$ cat src/rtl/cpu_axi_pkg.sv
// Shared definitions for the CPU-to-AXI master bridge: bus widths,
// fixed AXI field encodings and the bridge FSM state type.
package cpu_axi_pkg;

    localparam int AXI_ID_BITS    = 4;
    localparam int AXI_ADDR_BITS  = 32;
    localparam int AXI_DATA_BITS  = 32;
    localparam int AXI_STRB_BITS  = AXI_DATA_BITS / 8;
    localparam int AXI_LEN_BITS   = 4;
    localparam int AXI_SIZE_BITS  = 3;
    localparam int AXI_BURST_BITS = 2;
    localparam int AXI_RESP_BITS  = 2;

    localparam logic [AXI_BURST_BITS-1:0] BURST_INCR = 2'b01;
    localparam logic [AXI_SIZE_BITS-1:0]  SIZE_WORD  = 3'b010;
    localparam logic [AXI_RESP_BITS-1:0]  RESP_OKAY  = 2'b00;

    typedef enum logic [2:0] {
        IDLE    = 3'd0,
        RD_ADDR = 3'd1,
        RD_DATA = 3'd2,
        WR_REQ  = 3'd3,
        WR_RESP = 3'd4
    } axi_m_state_e;

endpackage

$ cat src/rtl/cpu_axi_if.sv
// AXI bus seen by one CPU master port. Handshake rule on every channel:
// a transfer happens on a rising edge where VALID and READY are both 1;
// the source holds VALID and its payload stable until that edge.
interface cpu_axi_if;
    import cpu_axi_pkg::*;

    // read address channel
    logic [AXI_ID_BITS-1:0]    ARID_M;
    logic [AXI_ADDR_BITS-1:0]  ARADDR_M;
    logic [AXI_LEN_BITS-1:0]   ARLEN_M;
    logic [AXI_SIZE_BITS-1:0]  ARSIZE_M;
    logic [AXI_BURST_BITS-1:0] ARBURST_M;
    logic                      ARVALID_M;
    logic                      ARREADY_M;
    // read data channel
    logic [AXI_ID_BITS-1:0]    RID_M;
    logic [AXI_DATA_BITS-1:0]  RDATA_M;
    logic [AXI_RESP_BITS-1:0]  RRESP_M;
    logic                      RLAST_M;
    logic                      RVALID_M;
    logic                      RREADY_M;
    // write address channel
    logic [AXI_ID_BITS-1:0]    AWID_M;
    logic [AXI_ADDR_BITS-1:0]  AWADDR_M;
    logic [AXI_LEN_BITS-1:0]   AWLEN_M;
    logic [AXI_SIZE_BITS-1:0]  AWSIZE_M;
    logic [AXI_BURST_BITS-1:0] AWBURST_M;
    logic                      AWVALID_M;
    logic                      AWREADY_M;
    // write data channel
    logic [AXI_DATA_BITS-1:0]  WDATA_M;
    logic [AXI_STRB_BITS-1:0]  WSTRB_M;
    logic                      WLAST_M;
    logic                      WVALID_M;
    logic                      WREADY_M;
    // write response channel
    logic [AXI_ID_BITS-1:0]    BID_M;
    logic [AXI_RESP_BITS-1:0]  BRESP_M;
    logic                      BVALID_M;
    logic                      BREADY_M;

    modport master (
        output ARID_M, ARADDR_M, ARLEN_M, ARSIZE_M, ARBURST_M, ARVALID_M,
        input  ARREADY_M,
        input  RID_M, RDATA_M, RRESP_M, RLAST_M, RVALID_M,
        output RREADY_M,
        output AWID_M, AWADDR_M, AWLEN_M, AWSIZE_M, AWBURST_M, AWVALID_M,
        input  AWREADY_M,
        output WDATA_M, WSTRB_M, WLAST_M, WVALID_M,
        input  WREADY_M,
        input  BID_M, BRESP_M, BVALID_M,
        output BREADY_M
    );

    modport slave (
        input  ARID_M, ARADDR_M, ARLEN_M, ARSIZE_M, ARBURST_M, ARVALID_M,
        output ARREADY_M,
        output RID_M, RDATA_M, RRESP_M, RLAST_M, RVALID_M,
        input  RREADY_M,
        input  AWID_M, AWADDR_M, AWLEN_M, AWSIZE_M, AWBURST_M, AWVALID_M,
        output AWREADY_M,
        input  WDATA_M, WSTRB_M, WLAST_M, WVALID_M,
        output WREADY_M,
        output BID_M, BRESP_M, BVALID_M,
        input  BREADY_M
    );

endinterface

$ cat src/rtl/cpu_axi_master.sv
// Turns each accepted CPU memory request into one single-beat AXI read
// or write and reports completion, read data and errors back to the CPU.
module cpu_axi_master
    import cpu_axi_pkg::*;
#(
    parameter logic [AXI_ID_BITS-1:0] MASTER_ID = 4'd0
) (
    input  logic                     ACLK,
    input  logic                     ARESET,
    input  logic                     mem_req,
    input  logic                     mem_we,
    input  logic [AXI_ADDR_BITS-1:0] mem_addr,
    input  logic [AXI_DATA_BITS-1:0] mem_wdata,
    input  logic [AXI_STRB_BITS-1:0] mem_wstrb,
    output logic                     mem_ready,
    output logic                     mem_done,
    output logic [AXI_DATA_BITS-1:0] mem_rdata,
    output logic                     mem_err,
    output axi_m_state_e             state,
    cpu_axi_if.master                axi
);

    axi_m_state_e              state_next;
    logic [AXI_ADDR_BITS-1:0]  addr_q;
    logic [AXI_DATA_BITS-1:0]  wdata_q;
    logic [AXI_STRB_BITS-1:0]  wstrb_q;
    logic                      we_q;
    logic                      aw_done;
    logic                      w_done;
    logic                      first_beat;
    logic                      err_q;
    logic                      accept;
    logic                      aw_hs;
    logic                      w_hs;

    // The completion pulse cycle is not idle even though the FSM is back in IDLE.
    assign mem_ready = (state == IDLE) && !mem_done;
    assign accept    = mem_req && mem_ready;
    assign aw_hs     = axi.AWVALID_M && axi.AWREADY_M;
    assign w_hs      = axi.WVALID_M && axi.WREADY_M;

    // Fixed single-beat word transfer fields; payload comes from captured registers.
    assign axi.ARID_M    = MASTER_ID;
    assign axi.ARADDR_M  = addr_q;
    assign axi.ARLEN_M   = '0;
    assign axi.ARSIZE_M  = SIZE_WORD;
    assign axi.ARBURST_M = BURST_INCR;
    assign axi.AWID_M    = MASTER_ID;
    assign axi.AWADDR_M  = addr_q;
    assign axi.AWLEN_M   = '0;
    assign axi.AWSIZE_M  = SIZE_WORD;
    assign axi.AWBURST_M = BURST_INCR;
    assign axi.WDATA_M   = wdata_q;
    assign axi.WSTRB_M   = wstrb_q;
    assign axi.WLAST_M   = 1'b1;

    // Channel handshake outputs decoded from registered state only.
    assign axi.ARVALID_M = (state == RD_ADDR);
    assign axi.RREADY_M  = (state == RD_DATA);
    assign axi.AWVALID_M = (state == WR_REQ) && !aw_done;
    assign axi.WVALID_M  = (state == WR_REQ) && !w_done;
    assign axi.BREADY_M  = (state == WR_RESP);

    // State register.
    always_ff @(posedge ACLK) begin
        if (ARESET) state <= IDLE;
        else        state <= state_next;
    end

    // Next-state decode.
    always_comb begin
        state_next = state;
        case (state)
            IDLE:    if (accept) state_next = mem_we ? WR_REQ : RD_ADDR;
            RD_ADDR: if (axi.ARREADY_M) state_next = RD_DATA;
            RD_DATA: if (axi.RVALID_M && axi.RLAST_M) state_next = IDLE;
            WR_REQ:  if ((aw_done || aw_hs) && (w_done || w_hs)) state_next = WR_RESP;
            WR_RESP: if (axi.BVALID_M) state_next = IDLE;
            default: state_next = IDLE;
        endcase
    end

    // Request capture, per-channel write tracking, read data and error/completion pulses.
    always_ff @(posedge ACLK) begin
        if (ARESET) begin
            addr_q     <= '0;
            wdata_q    <= '0;
            wstrb_q    <= '0;
            we_q       <= 1'b0;
            aw_done    <= 1'b0;
            w_done     <= 1'b0;
            first_beat <= 1'b0;
            err_q      <= 1'b0;
            mem_rdata  <= '0;
            mem_done   <= 1'b0;
            mem_err    <= 1'b0;
        end else begin
            mem_done <= 1'b0;
            mem_err  <= 1'b0;
            case (state)
                IDLE: begin
                    if (accept) begin
                        addr_q     <= mem_addr;
                        wdata_q    <= mem_wdata;
                        wstrb_q    <= mem_wstrb;
                        we_q       <= mem_we;
                        aw_done    <= 1'b0;
                        w_done     <= 1'b0;
                        first_beat <= 1'b1;
                        err_q      <= 1'b0;
                    end
                end
                RD_DATA: begin
                    if (axi.RVALID_M) begin
                        first_beat <= 1'b0;
                        if (first_beat) mem_rdata <= axi.RDATA_M;
                        if (axi.RLAST_M) begin
                            mem_done <= 1'b1;
                            mem_err  <= err_q || (first_beat && (axi.RRESP_M != RESP_OKAY));
                        end else begin
                            // A multi-beat reply to a single-beat request is malformed.
                            err_q <= 1'b1;
                        end
                    end
                end
                WR_REQ: begin
                    if (aw_hs) aw_done <= 1'b1;
                    if (w_hs)  w_done  <= 1'b1;
                end
                WR_RESP: begin
                    if (axi.BVALID_M) begin
                        mem_done <= 1'b1;
                        mem_err  <= err_q || (axi.BRESP_M != RESP_OKAY);
                    end
                end
                default: ;
            endcase
        end
    end

endmodule

$ cat src/flat_wrapper.sv
// flat-port wrapper written by rule: the top's interface ports become plain ports
module cpu_axi_master_flat import cpu_axi_pkg::*;
#(
    parameter logic [AXI_ID_BITS-1:0] MASTER_ID = 4'd0
)
  (ACLK, ARESET, mem_req, mem_we, mem_addr, mem_wdata, mem_wstrb, mem_ready, mem_done, mem_rdata, mem_err, state, axi_ARID_M, axi_ARADDR_M, axi_ARLEN_M, axi_ARSIZE_M, axi_ARBURST_M, axi_ARVALID_M, axi_ARREADY_M, axi_RID_M, axi_RDATA_M, axi_RRESP_M, axi_RLAST_M, axi_RVALID_M, axi_RREADY_M, axi_AWID_M, axi_AWADDR_M, axi_AWLEN_M, axi_AWSIZE_M, axi_AWBURST_M, axi_AWVALID_M, axi_AWREADY_M, axi_WDATA_M, axi_WSTRB_M, axi_WLAST_M, axi_WVALID_M, axi_WREADY_M, axi_BID_M, axi_BRESP_M, axi_BVALID_M, axi_BREADY_M);
  cpu_axi_if axi_i ();
  input  logic ACLK;
  input  logic ARESET;
  input  logic mem_req;
  input  logic mem_we;
  input  logic [AXI_ADDR_BITS-1:0] mem_addr;
  input  logic [AXI_DATA_BITS-1:0] mem_wdata;
  input  logic [AXI_STRB_BITS-1:0] mem_wstrb;
  output logic mem_ready;
  output logic mem_done;
  output logic [AXI_DATA_BITS-1:0] mem_rdata;
  output logic mem_err;
  output axi_m_state_e state;
  output wire logic [$bits(axi_i.ARID_M)-1:0] axi_ARID_M;
  output wire logic [$bits(axi_i.ARADDR_M)-1:0] axi_ARADDR_M;
  output wire logic [$bits(axi_i.ARLEN_M)-1:0] axi_ARLEN_M;
  output wire logic [$bits(axi_i.ARSIZE_M)-1:0] axi_ARSIZE_M;
  output wire logic [$bits(axi_i.ARBURST_M)-1:0] axi_ARBURST_M;
  output wire logic [$bits(axi_i.ARVALID_M)-1:0] axi_ARVALID_M;
  input wire logic [$bits(axi_i.ARREADY_M)-1:0] axi_ARREADY_M;
  input wire logic [$bits(axi_i.RID_M)-1:0] axi_RID_M;
  input wire logic [$bits(axi_i.RDATA_M)-1:0] axi_RDATA_M;
  input wire logic [$bits(axi_i.RRESP_M)-1:0] axi_RRESP_M;
  input wire logic [$bits(axi_i.RLAST_M)-1:0] axi_RLAST_M;
  input wire logic [$bits(axi_i.RVALID_M)-1:0] axi_RVALID_M;
  output wire logic [$bits(axi_i.RREADY_M)-1:0] axi_RREADY_M;
  output wire logic [$bits(axi_i.AWID_M)-1:0] axi_AWID_M;
  output wire logic [$bits(axi_i.AWADDR_M)-1:0] axi_AWADDR_M;
  output wire logic [$bits(axi_i.AWLEN_M)-1:0] axi_AWLEN_M;
  output wire logic [$bits(axi_i.AWSIZE_M)-1:0] axi_AWSIZE_M;
  output wire logic [$bits(axi_i.AWBURST_M)-1:0] axi_AWBURST_M;
  output wire logic [$bits(axi_i.AWVALID_M)-1:0] axi_AWVALID_M;
  input wire logic [$bits(axi_i.AWREADY_M)-1:0] axi_AWREADY_M;
  output wire logic [$bits(axi_i.WDATA_M)-1:0] axi_WDATA_M;
  output wire logic [$bits(axi_i.WSTRB_M)-1:0] axi_WSTRB_M;
  output wire logic [$bits(axi_i.WLAST_M)-1:0] axi_WLAST_M;
  output wire logic [$bits(axi_i.WVALID_M)-1:0] axi_WVALID_M;
  input wire logic [$bits(axi_i.WREADY_M)-1:0] axi_WREADY_M;
  input wire logic [$bits(axi_i.BID_M)-1:0] axi_BID_M;
  input wire logic [$bits(axi_i.BRESP_M)-1:0] axi_BRESP_M;
  input wire logic [$bits(axi_i.BVALID_M)-1:0] axi_BVALID_M;
  output wire logic [$bits(axi_i.BREADY_M)-1:0] axi_BREADY_M;
  assign axi_ARID_M = axi_i.ARID_M;
  assign axi_ARADDR_M = axi_i.ARADDR_M;
  assign axi_ARLEN_M = axi_i.ARLEN_M;
  assign axi_ARSIZE_M = axi_i.ARSIZE_M;
  assign axi_ARBURST_M = axi_i.ARBURST_M;
  assign axi_ARVALID_M = axi_i.ARVALID_M;
  assign axi_i.ARREADY_M = axi_ARREADY_M;
  assign axi_i.RID_M = axi_RID_M;
  assign axi_i.RDATA_M = axi_RDATA_M;
  assign axi_i.RRESP_M = axi_RRESP_M;
  assign axi_i.RLAST_M = axi_RLAST_M;
  assign axi_i.RVALID_M = axi_RVALID_M;
  assign axi_RREADY_M = axi_i.RREADY_M;
  assign axi_AWID_M = axi_i.AWID_M;
  assign axi_AWADDR_M = axi_i.AWADDR_M;
  assign axi_AWLEN_M = axi_i.AWLEN_M;
  assign axi_AWSIZE_M = axi_i.AWSIZE_M;
  assign axi_AWBURST_M = axi_i.AWBURST_M;
  assign axi_AWVALID_M = axi_i.AWVALID_M;
  assign axi_i.AWREADY_M = axi_AWREADY_M;
  assign axi_WDATA_M = axi_i.WDATA_M;
  assign axi_WSTRB_M = axi_i.WSTRB_M;
  assign axi_WLAST_M = axi_i.WLAST_M;
  assign axi_WVALID_M = axi_i.WVALID_M;
  assign axi_i.WREADY_M = axi_WREADY_M;
  assign axi_i.BID_M = axi_BID_M;
  assign axi_i.BRESP_M = axi_BRESP_M;
  assign axi_i.BVALID_M = axi_BVALID_M;
  assign axi_BREADY_M = axi_i.BREADY_M;
  cpu_axi_master #(.MASTER_ID(MASTER_ID)) u_core (.ACLK(ACLK), .ARESET(ARESET), .mem_req(mem_req), .mem_we(mem_we), .mem_addr(mem_addr), .mem_wdata(mem_wdata), .mem_wstrb(mem_wstrb), .mem_ready(mem_ready), .mem_done(mem_done), .mem_rdata(mem_rdata), .mem_err(mem_err), .state(state), .axi(axi_i));
endmodule
$ cat config.mk
export PLATFORM = ihp-sg13g2
export DESIGN_NAME = cpu_axi_master_flat
export DESIGN_NICKNAME = d
export VERILOG_FILES = /design/src/rtl/cpu_axi_pkg.sv /design/src/rtl/cpu_axi_if.sv /design/src/rtl/cpu_axi_master.sv /design/src/flat_wrapper.sv
export SDC_FILE = /design/constraint.sdc
export NUM_CORES = 1
export LEC_CHECK = 0
export BUFFER_PORTS_ARGS = -buffer_cell sg13g2_buf_2
export CAP_MARGIN = 30
export CORE_MARGIN = 20
export CORE_UTILIZATION = 50
export DETAILED_ROUTE_END_ITERATION = 8
export GPL_TIMING_DRIVEN = 0
export PLACE_DENSITY = 0.94
export SYNTH_ARGS = -nofsm -noshare
export SYNTH_HDL_FRONTEND = slang
export SYNTH_SLANG_ARGS = --single-unit
$ cat constraint.sdc
create_clock -name ACLK -period 2.5 [get_ports ACLK]
set_input_delay 0.5 -clock ACLK [delete_from_list [all_inputs] [get_ports ACLK]]
set_output_delay 0.5 -clock ACLK [all_outputs]
set_load 0.02 [all_outputs]
# == Word-level counts from Yosys, hierarchy flattened ==
# Index checks and enable logic that the tools add are counted.
# classes
n_eq_ne,13
n_mux,26
n_reduce_logical,28
# op_table
operator,n
3-bit two-way mux,5
3-bit case mux with 5 select lines,1
1-bit two-way mux,13
1-bit case mux with 2 select lines,6
3-bit AND reduction,4
2-bit by 1-bit inequality test with 1-bit output (second input constant),5
1-bit logical AND,9
2-bit inequality test (second input constant),4
2-bit nonzero test,4
3-bit by 2-bit equality test with 1-bit output (second input constant),2
5-bit AND reduction,1
1-bit logical OR,4
4-bit AND reduction,1
3-bit by 1-bit equality test with 1-bit output (second input constant),1
3-bit equality test (second input constant),1
1-bit zero test,3
3-bit zero test,1
2-bit two-way mux,1
2-bit AND reduction,1
# totals
regBits,109
inputBits,122
wordCells,78

# == Depth between registers and ports, before layout ==
# Gate-level depths: netlist of the first run.
# logic_depth
ltp_word,7
mapped_depth,6

# == Least setup slack after synthesis of the first run ==
# No wires, ideal clock.
# synth_path
path_type,register to output
start,register u_core.state[1]
end,output axi_AWVALID_M
t_arrival_ns,0.770
setup_slack_ns,1.230
path_stages_with_launch,4
path_buffers,1
path_cell_list,dfrbpq_1 > buf_2 > nand2_1 > nor3_1
# synth_between
elab_chain_len,2
# synth_lines
element,line_no,rtl
start: declaration,cpu_axi_master.sv:19,"output axi_m_state_e state,"
start signal: assignment,cpu_axi_master.sv:67,else state <= state_next;
3-bit by 2-bit equality test with 1-bit output,cpu_axi_master.sv:60,assign axi.AWVALID_M = (state == WR_REQ) && !aw_done;
1-bit logical AND,cpu_axi_master.sv:60,
end: declaration,flat_wrapper.sv:38,output wire logic [$bits(axi_i.AWVALID_M)-1:0] axi_AWVALID_M;
# Every way passes these cells.

# == Final worst setup path of the first run ==
# layout_path
start,register u_core.state[2]
end,output axi_BREADY_M
# layout_between
elab_chain_len,1
# layout_lines
element,line_no,rtl
3-bit equality test,cpu_axi_master.sv:62,assign axi.BREADY_M = (state == WR_RESP);
end: declaration,flat_wrapper.sv:48,output wire logic [$bits(axi_i.BREADY_M)-1:0] axi_BREADY_M;
# Every way passes these cells.

==> results of run 1 <==
## final cells by class
| class | count | area [um2] | area share |
|---|---|---|---|
| buffer | 98 | 1240 | 0.0841 |
| clock buffer | 17 | 749 | 0.0510 |
| clock inverter | 3 | 16.3 | 0.00111 |
| inverter | 2 | 10.9 | 0.000741 |
| multi-input combinational | 351 | 3780 | 0.257 |
| sequential | 109 | 5340 | 0.364 |
| tie | 136 | 987 | 0.0672 |
| timing repair buffer | 290 | 2570 | 0.175 |
## routing by layer
layer | up-vias | track usage | routed length, um
Metal1 | 2601 | - | -
Metal2 | 2132 | 0.264 | 14400
Metal3 | 76 | 0.156 | 11400
Metal4 | 2 | 0.000938 | 400
Metal5 | - | 0 | 1
## final timing paths
| check | end | startpoint | cells past startpoint | slack (ns) |
|---|---|---|---|---|
| min | u_core.mem_rdata[31]$_SDFFE_PP0P_ | u_core.mem_rdata[31]$_SDFFE_PP0P_ | 2 | 0.30 |
| max | axi_BREADY_M | u_core.state[2]$_SDFFE_PP0P_ | 5 | 0.76 |
| max reg2reg | u_core.axi.ARADDR_M[20]$_SDFFE_PP0P_ | u_core.state[2]$_SDFFE_PP0P_ | 8 | 1.05 |
| min reg2reg | u_core.mem_rdata[31]$_SDFFE_PP0P_ | u_core.mem_rdata[31]$_SDFFE_PP0P_ | 2 | 0.30 |
## where the power goes
part / switching (uW) / internal (uW)
registers: 41.1 / 2500
logic: 417 / 315
clock network: 499 / 961
total: 957 / 3770
## registers in the layout, indices dropped and copies added (netlist names), 3 cells and up
name	count
u_core.axi.WSTRB_M	4
u_core.mem_rdata	32
u_core.axi.ARADDR_M	32
u_core.axi.WDATA_M	32
u_core.state	3
## logic make-up after synthesis
| family | Yosys count |
|---|---|
| simple gates | 235 |
| compound gates | 115 |
| flops | 109 |
| buf+inv | 100 |
| other cells | 2 |
| xor+xnor | 1 |
## through the flow
| stage | setup WS [ns] | std cells |
|---|---|---|
| finish | 0.763 | 1006 |
| global route | 0.664 | 1006 |
| CTS | 0.751 | 1006 |
| detailed placement | 0.740 | 986 |
| global placement | 1.16 | 951 |
| floorplan | 1.23 | 696 |
## critical path, stage by stage (launching register included)
cell	delay, ns
dfrbpq_1	0.24
buf_16	0.11
buf_1	0.16
inv_1	0.09
nor3_1	0.18
buf_2	0.17
## layout by cell type, fill, tap and decap left out, types with 4 or more instances in the layout
| cell type | count |
|---|---|
| buf_2 | 266 |
| tiehi | 114 |
| dfrbpq_1 | 109 |
| nand2_1 | 104 |
| buf_1 | 103 |
| a21oi_2 | 99 |
| nand2_2 | 98 |
| buf_16 | 27 |
| tielo | 22 |
| inv_1 | 5 |
| buf_4 | 5 |
| a21oi_1 | 5 |
| o21ai_1 | 5 |
| nor2_2 | 4 |
| buf_8 | 4 |
| nor3_1 | 4 |
| nor2_1 | 4 |
| a22oi_1 | 4 |
==> results.yml, run 1 <==
outcome:
  status: "finished, violations left"
  violations: "max-fanout violations"
global_routing:
  grt_overflow: 0
  grt_pass1_vias: 5066
  grt_use_total: 0.102
  grt_max_degree: 17
  grt_pass1_wl_um: 38200
  antenna_found_initial: 0
pwr:
  cellLeakagePower_uw: 0.454
  total_power_uw: 4730
  power.density_nw_per_um2: 322
  ir_drop_v: 0.0166
synthesis:
  synth_ff_type: "dfrbpq_1"
  yosys.area.top_type: "dfrbpq_1"
  synth_compound_area_frac: 0.154
  synthDistinctLibCells: 33
  avgSynthCellArea_um2: 18.5
  synth_comb_area_leader: "simple AND/OR/NAND/NOR gates"
  synth_mux_area_frac: 0
  synth_seq_cells: 109
  synthTopCellsByArea: "dfrbpq_1, a21oi_2, nand2_2"
  yosysMostFrequentCell: "dfrbpq_1"
  yosysTopAreaCellShare: 0.514
  syn-cell-area_um2: 10400
  yosys-top-cells-count: "dfrbpq_1, nand2_1, a21oi_2"
  syn_inst: 562
  yosys_warnings: 1
  yosys.area_share.simple: 0.209
  seq_area_frac_synth: 0.514
  yosys.area_share.xor_xnor: 0.00140
worst_setup_path:
  worstSetupPathType: "reg2out"
  required_ns: 2.00
  cp-start-kind: "flip-flop"
  cp.arrival_ns: 1.24
  path_max_fanout: 8
  end_kind: "output pin"
final_layout:
  drive_gt1_frac: 0.503
  nets: 1127
  finish.utilization: 0.732
  nFillCells: 907
  diodes: 0
  area_delta_synth_final_pct: 41.5
  final_area_um2: 14700
timing:
  worstMarginPinSlew_ns: 0.274
  fin_crit_sh: 0.695
  drv_fanout: 1
  min_period_ns: 1.74
  hold_ws_ns: 0.300
  timing_hold_violations_final: 0
  slew_violations: 0
  setup_tns_ns: 0
  rsz0062_at_grt: "no"
  max_freq_mhz: 576
  slew_headroom: 0.891
  finalSetupViolCount: 0
  skew_ns: 0.00509
die:
  die_w_um: 184
  start_util: 0.517
  rows: 37
  taps: 0
  pin_count: 292
  fp.dieH_um: 184
  design.die.area_um2: 33900
  core_um2: 20100
cts:
  cts_tree: "done"
  cts_buffers: 17
  clk_latency_ns: 0.29
  cts_sinks: 109
  cts_buffer_depth: 2
  cts_setup_buffers: 0
  clk_pin_slew_ns: 0.03
  holdBufCountCts: 0
  cts_resized: 0
  cts-root-buf: "buf_8"
  cts_htree_levels: 4
drt:
  postRouteAntennaNets: 0
  drc: 0
  first_iter_violations: 230
  drt-wirelength-per-cell_um: 26.1
  vias: 4811
  drt_pass1_iterations: 4
  routed_wl_um: 26300
  via_per_inst: 4.78
placed_design:
  dp_hpwl_um: 21900
  gp_congestion: 0.597
  place_area_um2: 13900
  portBuffers: 255
flow_run:
  drv_cap: 0
worst_hold_path:
  hold_class: "reg2reg"
No activity file was read; power rests on OpenSTA's default activity.
==> inputs of run 2 (changes only) <==
CORE_UTILIZATION = 44   (was 50)
PLACE_DENSITY = 0.88   (was 0.94)
clock period = 1.4 ns   (was 2.5 ns; I/O delays follow)
==> results.yml, run 2 (synthesis gave the netlist of run 1 again) <==
outcome:
  status: "finished, violations left"
  violations: "max-fanout violations"
timing:
  max_freq_mhz: 730
  setup_slack_ns: 0.0294
  rsz0062_at_grt: "yes"
  fin_crit_sh: 0.979
  skew_ns: 0.00889
  hold_ws_ns: 0.142
  worstMarginPinSlew_ns: 0.263
  slew_violations: 0
  drv_fanout: 1
  finalSetupViolCount: 0
  slew_headroom: 0.895
  min_period_ns: 1.37
  timing_hold_violations_final: 0
global_routing:
  grt_pass1_wl_um: 38000
  grt_use_total: 0.0922
  grt_overflow: 0
  grt_max_degree: 17
  antenna_found_initial: 0
  grt_pass1_vias: 5127
final_layout:
  nets: 1127
  finish.utilization: 0.653
  drive_gt1_frac: 0.520
  final_common_cell: "buf_2"
  area_delta_synth_final_pct: 42.0
  mostFrequentLayoutCells: "buf_2, tiehi, dfrbpq_1, nand2_1"
  diodes: 0
cts:
  cts_tree: "done"
  clk_pin_slew_ns: 0.03
  cts_buffer_depth: 2
  cts_setup_buffers: 0
  cts_sinks: 109
  holdBufCountCts: 0
  cts_htree_levels: 4
  clk_latency_ns: 0.30
  cts-root-buf: "buf_8"
  cts_buffers: 17
die:
  pin_count: 292
  die_w_um: 194
  taps: 0
  start_util: 0.460
  design.die.area_um2: 37500
  core_um2: 22600
  rows: 39
  fp.dieH_um: 194
worst_setup_path:
  startpoint: "u_core.state[2]$_SDFFE_PP0P_"
  required_ns: 1.12
  cp-start-kind: "flip-flop"
  crit_path_max_incr_delay_ns: 0.22
  cp.arrival_ns: 1.09
  reg2reg_depth: 8
  end_kind: "output pin"
  worstSetupPathType: "reg2out"
  path_max_fanout: 8
  critPathMostFrequentCell: "buf_2"
  cp_cell_sequence: "buf_16 > buf_2 > inv_1 > nor3_2 > buf_2"
  crit_path_end: "axi_BREADY_M"
  reg2reg_slack_ns: 0.10
  r2r-start: "u_core.state[2]$_SDFFE_PP0P_"
  crit_path_top_delay_cell: "dfrbpq_2"
  reg2reg_to: "u_core.axi.WDATA_M[22]$_SDFFE_PP0P_"
placed_design:
  dp_hpwl_um: 22000
  place_ws_ns: -0.155
  portBuffers: 255
  gp_congestion: 0.578
pwr:
  internal-power_uw: 6750
  p_comb_frac: 0.155
  swShare: 0.201
  switchingPower_uw: 1700
  ir_drop_v: 0.0113
  cellLeakagePower_uw: 0.600
  power_frac_clock: 0.308
  power.share.sequential: 0.537
  power.density_nw_per_um2: 573
drt:
  routed_wl_um: 26100
  postRouteAntennaNets: 0
  drt-wirelength-per-cell_um: 26.0
  drt_pass1_iterations: 4
  drc: 0
  vias: 4805
  via_per_inst: 4.78
  first_iter_violations: 225
worst_hold_path:
  hold_path_depth: 3
  hold_class: "in2reg"
flow_run:
  drv_cap: 0
[run 2: changes by cell type in the layout (fill, tap and decap cells not counted)]
cell and delta:
buf_4 +1, nand2_1 -1, nor2_1 -1, nor2_2 +1, nor3_2 +2, nor3_1 -2
buf_2 +9, dfrbpq_2 +3, dfrbpq_1 -3, buf_1 -10, nand2_2 +1
[run 2: worst max-delay path, delay by kind of cell, from the launching register on]
kind / cells / cell delay [ns]
buf+inv: 4 / 0.44
flops: 1 / 0.22
simple gates: 1 / 0.13
[run 2: worst min path at each step]
| stage | start | endpoint | slack, ns |
|---|---|---|---|
| floorplan | u_core.w_done$_SDFFE_PP0P_ | u_core.w_done$_SDFFE_PP0P_ | 0.29 |
| global placement | u_core.mem_rdata[31]$_SDFFE_PP0P_ | u_core.mem_rdata[31]$_SDFFE_PP0P_ | 0.29 |
| detailed placement | u_core.mem_rdata[0]$_SDFFE_PP0P_ | u_core.mem_rdata[0]$_SDFFE_PP0P_ | 0.29 |
| CTS | mem_addr[18] | u_core.axi.ARADDR_M[18]$_SDFFE_PP0P_ | 0.12 |
| global route | axi_RDATA_M[11] | u_core.mem_rdata[11]$_SDFFE_PP0P_ | 0.11 |
| finish | mem_addr[2] | u_core.axi.ARADDR_M[2]$_SDFFE_PP0P_ | 0.14 |
[run 2: per-layer routing]
metal	up-vias	part of all wire	wire length [um]	global-route usage
Metal1	2606	-	-	-
Metal2	2143	0.55	14300	0.233
Metal3	56	0.44	11600	0.145
Metal4	0	0.0081	212	0
Metal5	-	0	0	0
[run 2: final cells by class]
cell class / count / area [um2]
tie: 136 / 987
inverter: 2 / 10.9
fill: 1152 / 7840
buffer: 98 / 1240
timing repair buffer: 290 / 2590
sequential: 109 / 5350
clock inverter: 3 / 16.3
clock buffer: 17 / 749
multi-input combinational: 351 / 3800
[run 2: power groups by stage]
stage | sequential [uW] | combinational (uW) | clock (uW)
after global routing | 4550 | 1420 | 2760
after floorplan | 4650 | 708 | 0
final | 4530 | 1310 | 2600
after detailed placement | 4570 | 1290 | 0
after global placement | 4560 | 1240 | 0
after CTS | 4530 | 1300 | 2660
[run 2: timing repair]
item / in CTS / in global routing
gates resized for setup: 11 / 7
endpoints found under the hold margin: 0 / 0
setup endpoints to repair: 61 / 21
[run 2: through the flow]
step           setup TNS [ns]  cells  area (um2)  power [uW]
2_1_floorplan               0    696       11400        5360
3_3_place_gp                0    951       13700        5800
3_5_place_dp            -4.77    986       13900        5860
4_1_cts                     0   1006       14700        8490
5_1_grt               -0.0556   1006       14700        8720
6_report                    0   1006       14700        8450
==> inputs of run 3 (changes only) <==
CORE_UTILIZATION = 30   (was 44)
PLACE_DENSITY = 0.67   (was 0.88)
==> results.yml, run 3 (synthesis gave the netlist of run 1 again) <==
outcome:
  status: "finished, violations left"
  violations: "max-fanout violations"
timing:
  setup_tns_ns: 0
  worstMarginPinSlew_ns: 0.291
  min_period_ns: 1.31
  drv_fanout: 1
  finalSetupViolCount: 0
  slew_violations: 0
  skew_ns: 0.00453
  slew_headroom: 0.884
  hold_ws_ns: 0.143
  fin_crit_sh: 0.937
  rsz0062_at_grt: "no"
  timing_hold_violations_final: 0
  max_freq_mhz: 763
final_layout:
  diodes: 0
  mostFrequentLayoutCells: "buf_2, tiehi, dfrbpq_1, nand2_1"
  finish.utilization: 0.438
  area_delta_synth_final_pct: 42.3
  drive_gt1_frac: 0.519
  final_common_cell: "buf_2"
  nets: 1131
  final_area_um2: 14800
placed_design:
  place_area_um2: 13900
  dp_hpwl_um: 22900
  gp_congestion: 0.571
  portBuffers: 255
worst_hold_path:
  hold_end: "u_core.axi.WDATA_M[3]$_SDFFE_PP0P_"
  hold_class: "in2reg"
  hold_path_depth: 3
  min_from: "mem_wdata[3]"
drt:
  drt_pass1_iterations: 4
  via_per_inst: 4.67
  metal4_length_um: 253
  dr_wl_metal3_um: 12700
  vias: 4718
  postRouteAntennaNets: 0
  drt-wirelength-per-cell_um: 27.1
  routed_wl_um: 27400
  drc: 0
  first_iter_violations: 152
  wl_metal2_um: 14500
cts:
  cts_htree_levels: 4
  cts_sinks: 109
  holdBufCountCts: 0
  clk_pin_slew_ns: 0.03
  cts_buffer_depth: 2
  cts_tree: "done"
  cts-root-buf: "buf_8"
  cts_buffers: 17
  clk_latency_ns: 0.30
pwr:
  power.density_nw_per_um2: 576
  total_power_uw: 8500
  ir_drop_v: 0.0334
  cellLeakagePower_uw: 1.28
global_routing:
  grt_overflow: 0
  antenna_found_initial: 0
  grt_pass1_vias: 5079
  grt_pass1_wl_um: 39400
  grt_max_degree: 17
  grt_use_total: 0.0706
worst_setup_path:
  reg2reg_slack_ns: 0.15
  cp-start-kind: "flip-flop"
  required_ns: 1.12
  reg2reg_to: "u_core.axi.ARADDR_M[5]$_SDFFE_PP0P_"
  cp.arrival_ns: 1.03
  r2r-start: "u_core.state[2]$_SDFFE_PP0P_"
  reg2reg_depth: 8
  end_kind: "output pin"
  worstSetupPathType: "reg2out"
  path_max_fanout: 8
die:
  die_w_um: 226
  taps: 0
  rows: 48
  design.die.area_um2: 51100
  start_util: 0.308
  pin_count: 292
  fp.dieH_um: 226
  core_um2: 33700
flow_run:
  drv_cap: 0
-- run 3: timing repair --
action	4_1_cts	5_1_grt
resized for setup	14	7
setup buffers	1	3
cloned	0	0
endpoints found under the setup margin	62	29
pin swaps	1	0
-- run 3: how the worst max path moves through the flow --
stage | slack [ns] | startpoint | to
after CTS | 0.01 | u_core.state[1]$_SDFFE_PP0P_ | axi_WVALID_M
after global routing | 0.006 | u_core.state[2]$_SDFFE_PP0P_ | axi_ARVALID_M
after detailed placement | -0.27 | ARESET | u_core.mem_rdata[23]$_SDFFE_PP0P_
after floorplan | 0.35 | u_core.state[1]$_SDFFE_PP0P_ | axi_AWVALID_M
after global placement | 0.24 | mem_req | u_core.axi.WDATA_M[1]$_SDFFE_PP0P_
final | 0.09 | u_core.state[2]$_SDFFE_PP0P_ | axi_ARVALID_M
-- run 3: metal layers --
layer	track usage	vias up	share of wire
Metal5	0	-	0
Metal4	0	0	0.0092
Metal3	0.117	37	0.46
Metal2	0.171	2076	0.53
Metal1	-	2605	-
-- run 3: layout make-up --
cell class	instances	area, um2
multi-input combinational	351	3790
timing repair buffer	294	2640
clock inverter	3	16.3
inverter	2	10.9
buffer	98	1240
tie	136	987
sequential	109	5350
clock buffer	17	749
fill	2075	18900
-- run 3: worst max-delay path, stage by stage, from the launching register on --
cell and delay [ns]:
dfrbpq_2 0.21, buf_16 0.08, buf_4 0.10, nor2_1 0.12, and2_1 0.11, buf_2 0.11
-- run 3: where the power goes --
part | switching [uW] | internal (uW)
Sequential | 68.7 | 4460
Clock | 938 | 1720
Combinational | 743 | 577
Total | 1750 | 6750
-- run 3: through the flow --
step,worst slack (ns),instances
final,0.0887,1010
after global routing,0.00565,1010
after CTS,0.0111,1007
after detailed placement,-0.273,986
after global placement,0.236,951
after floorplan,0.350,696
